[config.mk]
export PLATFORM = asap7
export DESIGN_NAME = arbiter_rr4
export DESIGN_NICKNAME = d
export VERILOG_FILES = /design/src/rtl/arbiter_rr4.sv
export SDC_FILE = /design/constraint.sdc
export NUM_CORES = 1
export LEC_CHECK = 0
export BUFFER_PORTS_ARGS = -buffer_cell BUFx2_ASAP7_75t_R
export CAP_MARGIN = 20
export CORE_UTILIZATION = 56
export CORNER = TC
export DETAILED_ROUTE_END_ITERATION = 7
export MAX_ROUTING_LAYER = M5
export PLACE_DENSITY = 0.79
export REMOVE_ABC_BUFFERS = 1
export SYNTH_ARGS = -nofsm -noshare
export SYNTH_HDL_FRONTEND = slang
export SYNTH_SLANG_ARGS = --single-unit
[constraint.sdc]
# times in ps, capacitances in fF
create_clock -name clk -period 300 [get_ports clk]
set_input_delay 15 -clock clk [delete_from_list [all_inputs] [get_ports clk]]
set_output_delay 15 -clock clk [all_outputs]
set_load 5 [all_outputs]
[src/rtl/arbiter_rr4.sv]
// arbiter_rr4: four-way fixed/round-robin arbiter with grant hold and hold-limit preemption
module arbiter_rr4 #(
    parameter int MAX_HOLD = 8
) (
    input  logic       clk,
    input  logic       rst_n,
    input  logic [3:0] req,
    input  logic       mode,
    output logic [3:0] gnt,
    output logic [1:0] gnt_id,
    output logic       gnt_valid
);
    localparam int HW = (MAX_HOLD > 2) ? $clog2(MAX_HOLD) : 1;
    localparam logic [HW-1:0] HOLD_LAST = HW'(MAX_HOLD - 1);

    typedef enum logic {IDLE, GRANT} state_t;

    state_t         state_q, state_d;
    logic [3:0]     gnt_q, gnt_d;
    logic [1:0]     gnt_id_q, gnt_id_d;
    logic           gnt_valid_q, gnt_valid_d;
    logic [1:0]     last_id_q, last_id_d;
    logic [HW-1:0]  hold_cnt_q, hold_cnt_d;
    logic [3:0]     cand;
    logic [1:0]     win;

    function automatic logic [1:0] pick(input logic [3:0] c, input logic m, input logic [1:0] last);
        logic [1:0] w;
        logic [1:0] idx;
        w = 2'd0;
        if (!m) begin
            for (int i = 0; i < 4; i++) if (c[i]) w = 2'(i);
        end else begin
            for (int k = 3; k >= 0; k--) begin
                idx = last + 2'(k) + 2'd1;
                if (c[idx]) w = idx;
            end
        end
        return w;
    endfunction

    always_comb begin
        state_d     = state_q;
        gnt_d       = gnt_q;
        gnt_id_d    = gnt_id_q;
        gnt_valid_d = gnt_valid_q;
        last_id_d   = last_id_q;
        hold_cnt_d  = hold_cnt_q;
        cand        = (state_q == IDLE) ? req : (req & ~gnt_q);
        win         = pick(cand, mode, last_id_q);
        if (state_q == IDLE || !req[gnt_id_q] || hold_cnt_q == HOLD_LAST) begin
            if (cand != 4'b0000) begin
                state_d     = GRANT;
                gnt_d       = 4'b0001 << win;
                gnt_id_d    = win;
                gnt_valid_d = 1'b1;
                last_id_d   = win;
                hold_cnt_d  = '0;
            end else if (state_q == GRANT && req[gnt_id_q]) begin
                hold_cnt_d  = '0;
            end else begin
                state_d     = IDLE;
                gnt_d       = 4'b0000;
                gnt_id_d    = 2'd0;
                gnt_valid_d = 1'b0;
                hold_cnt_d  = '0;
            end
        end else begin
            hold_cnt_d = hold_cnt_q + 1'b1;
        end
    end

    always_ff @(posedge clk or negedge rst_n) begin
        if (!rst_n) begin
            state_q     <= IDLE;
            gnt_q       <= 4'b0000;
            gnt_id_q    <= 2'd0;
            gnt_valid_q <= 1'b0;
            last_id_q   <= 2'd3;
            hold_cnt_q  <= '0;
        end else begin
            state_q     <= state_d;
            gnt_q       <= gnt_d;
            gnt_id_q    <= gnt_id_d;
            gnt_valid_q <= gnt_valid_d;
            last_id_q   <= last_id_d;
            hold_cnt_q  <= hold_cnt_d;
        end
    end

    assign gnt       = gnt_q;
    assign gnt_id    = gnt_id_q;
    assign gnt_valid = gnt_valid_q;
endmodule
### Yosys cells after proc, flatten, opt, wreduce, memory -nomap -nowiden

Index checks and enable logic that the tools add are counted.

* logic and storage cells: 56
* output and inout port bits: 7
* flip-flop bits (word level): 12
* input bits: 7

* order comparisons: 5
* muxes and demuxes: 26
* shift-type cells: 1
* reductions and logical operators: 7
* add/sub/neg operators: 7
* eq/ne operators: 2
* bitwise gates (word level): 3

Operators with widths (number)
* $mux W2: 9
* $lt A2 B3 Y1 const B: 5
* $mux W4: 3
* $bmux W1 S2: 5
* $add A2 B1 Y2 const B: 4
* $mux W1: 8
* $add A2 B2 Y2 const B: 2
* $and A4 B4 Y4: 1
* $not A4 Y4: 1
* $reduce_and A2 Y1: 2
* $reduce_bool A4 Y1: 1
* $shl A1 B2 Y4 const A: 1
* $add A3 B1 Y3 const B: 1
* $eq A3 B3 Y1 const B: 1
* $mux W3: 1
* $logic_or A1 B1 Y1: 2
* $ne A2 B2 Y1 const B: 1
* $logic_and A1 B1 Y1: 1
* $logic_not A1 Y1: 1
* $not A1 Y1: 1

### Longest topological paths before layout

Gate-level depths: netlist (run 1).

* depth in word-level cells: 12
* mapped depth: 7

### Worst setup path before layout (run 1)

Ideal clock, no wire load.

* path kind: reg-to-reg
* start: reg gnt_q[1] (netlist: gnt[1])
* end: reg gnt_q[2] (netlist: gnt[2])
* library setup time: 19.7 ps
* required time: 280.3 ps
* setup slack: 13.0 ps
* data arrival time: 267.3 ps
* cell stages (with the launch flop): 7
* cells stage by stage: DFFASRHQNx1 > INVx2 > OA211x2 > OA31x2 > OA221x2 > AO211x2 > OA211x2

* word-level cells in the longest chain between the ends: 12
* elaborated cells on any way between the ends: 24
* those cells by class: 1 x eq/ne; 1 x shift; 18 x mux; 2 x bitwise; 2 x reduce/logical

RTL lines
* from (decl): RTL line 19 `logic [3:0] gnt_q, gnt_d;`
* from (signal assigned): RTL line 83 `gnt_q <= gnt_d;`
* $not A4 Y4 (*): RTL line 49 `cand = (state_q == IDLE) ? req : (req & ~gnt_q);`
* $and A4 B4 Y4 (*): RTL line 49
* $mux W4 (*): RTL line 49
* $bmux W1 S2: RTL line 36 `if (c[idx]) w = idx;`
* $mux W1 (implied by the code): RTL line 36
* $mux W2 (4 in series): RTL line 36
* $mux W2: RTL line 31 `if (!m) begin`
* $shl A1 B2 Y4: RTL line 54 `gnt_d = 4'b0001 << win;`
* $mux W4: RTL line 52 `if (cand != 4'b0000) begin`

Mark *: on every way between the ends. The rest lies on a longest branch, timed or not. The select of a mux whose other input is x is not followed.
A chain may end at the register's enable or synchronous reset.

==> flow_summary.yaml, run 1 <==
timing:
  finalSetupViolCount: 0
  timing_hold_violations_final: 0
  hold_ws_ps: 4.07
  skew_ps: 2.68
  max_slew_margin: 0.793
  slew_violations: 0
  timing.setup.tns_ps: 0
  period_needed_ps: 294
  fmax_mhz: 3410
  rsz0062_at_grt: "false"
  fin_crit_sh: 0.979
  tightest_slew_ps: 66.1
layout:
  final_cells: 159
  final_util: 0.718
  num-nets-final: 134
  area_growth_pct: 19.7
  num-fill-cells: 119
  antenna_cells: 0
  final_cell_mix: "BUFx2 (18), INVx1 (12), DFFASRHQNx1 (12), TIEHIx1 (12)"
  final_common_cell: "BUFx2"
  drive_gt1_frac: 0.448
synthesis:
  yosys.area_share.xor_xnor: 0.0242
  synth_area_leader_cell: "DFFASRHQNx1"
  netlist_instances: 94
  yosysTopAreaCellShare: 0.344
  synth.distinct_cells: 30
  synth-seq-cells: 12
  synth-simple-area-share: 0.199
  yosysWarnings: 1
  ys_seq_area_frac: 0.344
  syn-cell-area_um2: 13.2
  yosys-top-cells-area: "DFFASRHQNx1 (34%), OA211x2 (6.2%), OA21x2 (5.4%), OAI21x1 (4.4%), INVx1 (4.0%)"
  synthAdderAreaFrac: 0
  synth_compound_area_frac: 0.315
  synth.avg_cell_area_um2: 0.141
  synth_comb_area_leader: "compound AO/OA/AOI/OAI gates"
floorplanning:
  pin_count: 14
  core.rowCount: 17
  core_area_um2: 22.1
  start_util: 0.600
  die_area_um2: 47.1
  die_y_um: 6.86
  die_x_um: 6.86
cts:
  ctsHtreeMaxLevel: 1
  numCtsBuffers: 3
  cts_tree: "done"
  clk_latency_ps: 40
  cts_setup_buffers: 0
  clock-sinks: 12
  hold_buffers: 2
  clk_path_buf_depth: 2
  cts-root-buf: "BUFx2"
  clk_pin_slew_ps: 20
  cts_resized: 0
global_route:
  grt_pass1_vias: 948
  grt_usage: 0.0909
  grt_overflow: 0
  grt_pass1_wl_um: 423
  grt_max_degree: 13
critical_path:
  worstSetupStartpointType: "register"
  cp.arrival_ps: 330
  cp.required_ps: 337
  path_class: "register to register"
  cp_max_fo: 9
  cp-end-kind: "register"
  r2r_slack_ps: 6
placement:
  numPortBuffers: 13
  gp_congestion: 0.528
  hpwl_um: 216
  dp_cells: 154
routing:
  drt-wirelength-per-cell_um: 1.62
  ant_nets: 0
  drt-total-wl_um: 257
  routed_via_density: 5.96
  num_vias: 948
  drtIter0Drc: 18
  firstDrtPassIters: 2
  drc_errors: 0
pwr:
  leakage_nw: 10.7
  finalPower_w: 0.000385
  cellPowerDensity_mw_per_mm2: 24300
  ir_drop_mv: 9.91
run:
  maxCapViolations: 0
hold_path:
  hold_class: "input port to asynchronous set/reset pin"
run_status:
  status: "finished clean"
[state kept, by name (all words and copies together) (netlist names)]
name / flops
gnt_valid: 1
last_id_q: 2
hold_cnt_q: 3
gnt_id: 2
gnt: 4
[worst paths after layout]
kind	from	end	cells past startpoint
min reg2reg	gnt_id[0]	gnt_id[0]	1
max reg2reg	gnt_valid	gnt[2]	7
min in group clk	mode	gnt[1]	3
max	gnt_valid	gnt[2]	7
max in group asynchronous	rst_n	last_id_q[1]	3
min	rst_n	gnt_id[1]	3
[area by class of cell]
class	instances	area, µm²	area share
clock buffer	3	0.219	0.0138
inverter	15	0.787	0.0497
multi-input combinational	63	7.13	0.450
sequential	12	4.55	0.287
tap	34	0.991	0.0626
tie	12	0.525	0.0331
timing repair buffer	20	1.65	0.104
[metrics by stage]
| step | instance area [µm²] | worst slack, ps |
|---|---|---|
| CTS | 15.8 | 7.45 |
| finish | 15.8 | 6.34 |
| detailed placement | 15.5 | 8.82 |
| global placement | 15.5 | 13.9 |
| floorplan | 13.0 | -6.11 |
| global route | 15.8 | 2.21 |
[cells in the mapped netlist]
cell	count
AO32x1	1
OR4x1	1
INVx2	2
OA31x2	1
OA211x2	7
AOI21x1	2
XNOR2x2	2
BUFx12f	1
OAI21x1	5
AND3x1	1
INVx8	1
NOR2x1	3
OR2x2	4
NOR3x1	2
OA21x2	7
OAI22x1	3
AND2x4	1
OR3x1	6
TIEHIx1	1
DFFASRHQNx1	12
BUFx6f	1
NOR2x2	1
NAND2x1	4
AO211x2	1
AND2x2	4
OA221x2	1
INVx1	12
AO21x1	5
OA22x2	1
BUFx16f	1
[worst max-delay path, stage by stage (launching register included)]
cell	delay, ps
DFFASRHQNx1	66
BUFx6f	30
OA21x2	27
OR2x2	28
OA31x2	25
OA221x2	35
AO211x2	35
OA211x2	42
[cell families (layout without fill, tap and decap cells)]
| group | count (synthesis) | in the layout |
|---|---|---|
| flops | 12 | 12 |
| buf+inv | 18 | 38 |
| simple gates | 27 | 27 |
| xor+xnor | 2 | 2 |
| compound gates | 34 | 34 |
| other cells | 1 | 12 |
[metal layers]
| metal | routed length, µm | global-route usage |
|---|---|---|
| M5 | 6 | 0.0184 |
| M2 | 89 | 0.144 |
| M3 | 134 | 0.149 |
| M7 | 0 | - |
| M6 | 0 | - |
| M4 | 26 | 0.0274 |
[report_power, final]
group | switching, W | internal, W | leakage (nW) | total (W)
sequential | 0.0000224 | 0.0000754 | 2.05 | 0.0000978
clock | 0.0000137 | 0.0000103 | 0.205 | 0.0000240
combinational | 0.000139 | 0.000124 | 8.40 | 0.000263
Note: power is estimated with default switching activity, not from simulation.
==> run 2: changes to the inputs <==
CAP_MARGIN = default   (was 20)
CTS_CLUSTER_SIZE = 12   (was default)
MAX_ROUTING_LAYER = default   (was M5)
==> run 2 against run 1 <==
Net effect: via count grew 4.3%; sequential power is essentially flat; register-to-register slack is essentially flat; sequential share of layout area shrank 0.31 points; critical endpoint unchanged.
==> flow_summary.yaml, run 2 (same netlist as run 1, synthesis figures left out) <==
floorplanning:
  die_area_um2: 47.1
  core_area_um2: 22.1
  pin_count: 14
  start_util: 0.600
  core.rowCount: 17
  die_x_um: 6.86
  die_y_um: 6.86
layout:
  num-nets-final: 134
  area_growth_pct: 21.0
  final_common_cell: "BUFx2"
  antenna_cells: 0
  final_cell_mix: "BUFx2 (18), INVx1 (12), DFFASRHQNx1 (12), TIEHIx1 (12)"
  largest_reg_flops: 4
  drive_gt1_frac: 0.452
cts:
  clk_path_buf_depth: 2
  ctsHtreeMaxLevel: 1
  cts_tree: "done"
  clock-sinks: 12
  cts-root-buf: "BUFx2"
  clk_latency_ps: 41
  numCtsBuffers: 3
  clk_pin_slew_ps: 22
routing:
  drtIter0Drc: 40
  routed_via_density: 6.18
  drt-total-wl_um: 256
  drc_errors: 0
  route.top_layer_used: "M5"
  num_vias: 989
  firstDrtPassIters: 2
  wl_m2_um: 88
  drt-wirelength-per-cell_um: 1.60
  ant_nets: 0
  wl_m3_um: 135
  wl_m4_um: 26
critical_path:
  cp-end-kind: "register"
  worstSetupStartpointType: "register"
  path_class: "register to register"
  cp_max_fo: 9
  cp.required_ps: 338
  cp.arrival_ps: 332
pwr:
  p_comb_frac: 0.664
  cellPowerDensity_mw_per_mm2: 24900
  p_int_w: 0.000221
  ir_drop_mv: 11.0
  clkPwrFrac: 0.091
  p_seq_frac: 0.245
  leakage_nw: 10.9
  power_switching_w: 0.000178
  sw_frac_of_total: 0.447
global_route:
  grt_usage: 0.0697
  grt_overflow: 0
  grt_pass1_vias: 937
  grt_max_degree: 13
  grt_pass1_wl_um: 428
hold_path:
  hold_class: "input port to asynchronous set/reset pin"
timing:
  tightest_slew_ps: 67.8
  slew_violations: 0
  skew_ps: 3.09
  period_needed_ps: 294
  timing_hold_violations_final: 0
  fmax_mhz: 3400
  finalSetupViolCount: 0
  timing.setup.tns_ps: 0
  hold_ws_ps: 2.19
  rsz0062_at_grt: "false"
  fin_crit_sh: 0.980
  max_slew_margin: 0.788
placement:
  gp_congestion: 0.492
  hpwl_um: 215
  numPortBuffers: 13
run_status:
  status: "finished clean"
run:
  maxCapViolations: 0
-- run 2: cell types whose count changed in the layout (fill, tap and decap cells not counted), sizes merged --
cell	previous run	this run
BUF	23	24
-- run 2: per-stage QoR --
step | cell area, µm² | setup WS [ps] | instances | total power [W] | util
floorplan | 13.0 | -6.11 | 102 | 0.000305 | -
global placement | 15.5 | 13.8 | 154 | 0.000358 | 0.702
detailed placement | 15.5 | 9.34 | 154 | 0.000362 | 0.702
CTS | 16.0 | 7.32 | 160 | 0.000398 | 0.726
global route | 16.0 | 1.11 | 160 | 0.000412 | 0.726
finish | 16.0 | 6.00 | 160 | 0.000399 | 0.726
-- run 2: area by class of cell --
| cell class | count | area [µm²] |
|---|---|---|
| clock buffer | 4 | 0.394 |
| fill | 123 | 6.04 |
| tap | 34 | 0.991 |
| timing repair buffer | 20 | 1.65 |
| inverter | 15 | 0.787 |
| sequential | 12 | 4.55 |
| multi-input combinational | 63 | 7.13 |
| tie | 12 | 0.525 |
-- run 2: repair_timing --
action,in CTS,in global routing
resized for setup,0,0
setup buffers,0,0
hold endpoints to repair,12,0
hold buffers,2,0
-- run 2: layer usage --
metal / track usage / up-vias
M7: 0 / -
M6: 0 / 0
M5: 0.0149 / 0
M4: 0.0240 / 10
M3: 0.149 / 77
M2: 0.149 / 526
M1: - / 376
-- run 2: power groups by stage --
stage | Combinational, W | Sequential, W | Clock, W
after global placement | 0.000259 | 0.0000989 | 0
after floorplan | 0.000198 | 0.000107 | 0
after global routing | 0.000275 | 0.0000992 | 0.0000381
after CTS | 0.000264 | 0.0000978 | 0.0000364
final | 0.000265 | 0.0000979 | 0.0000362
after detailed placement | 0.000262 | 0.0000991 | 0
-- run 2: critical path: stages, from the launching register on --
cell and delay [ps]:
DFFASRHQNx1 67, BUFx6f 30, OA21x2 27, OR2x2 28
OA31x2 26, OA221x2 34, AO211x2 34, OA211x2 42
-- run 2: worst paths after layout --
| path | startpoint | endpoint | slack [ps] | cells past startpoint |
|---|---|---|---|---|
| max | gnt_valid | gnt[2] | 6 | 7 |
| min | rst_n | hold_cnt_q[1] | 2 | 3 |
| max reg2reg | gnt_valid | gnt[2] | 6 | 7 |
| min reg2reg | gnt_id[0] | gnt_id[0] | 65 | 1 |
| max in group asynchronous | rst_n | last_id_q[1] | 257 | 3 |
| min in group clk | mode | gnt[1] | 7 | 3 |
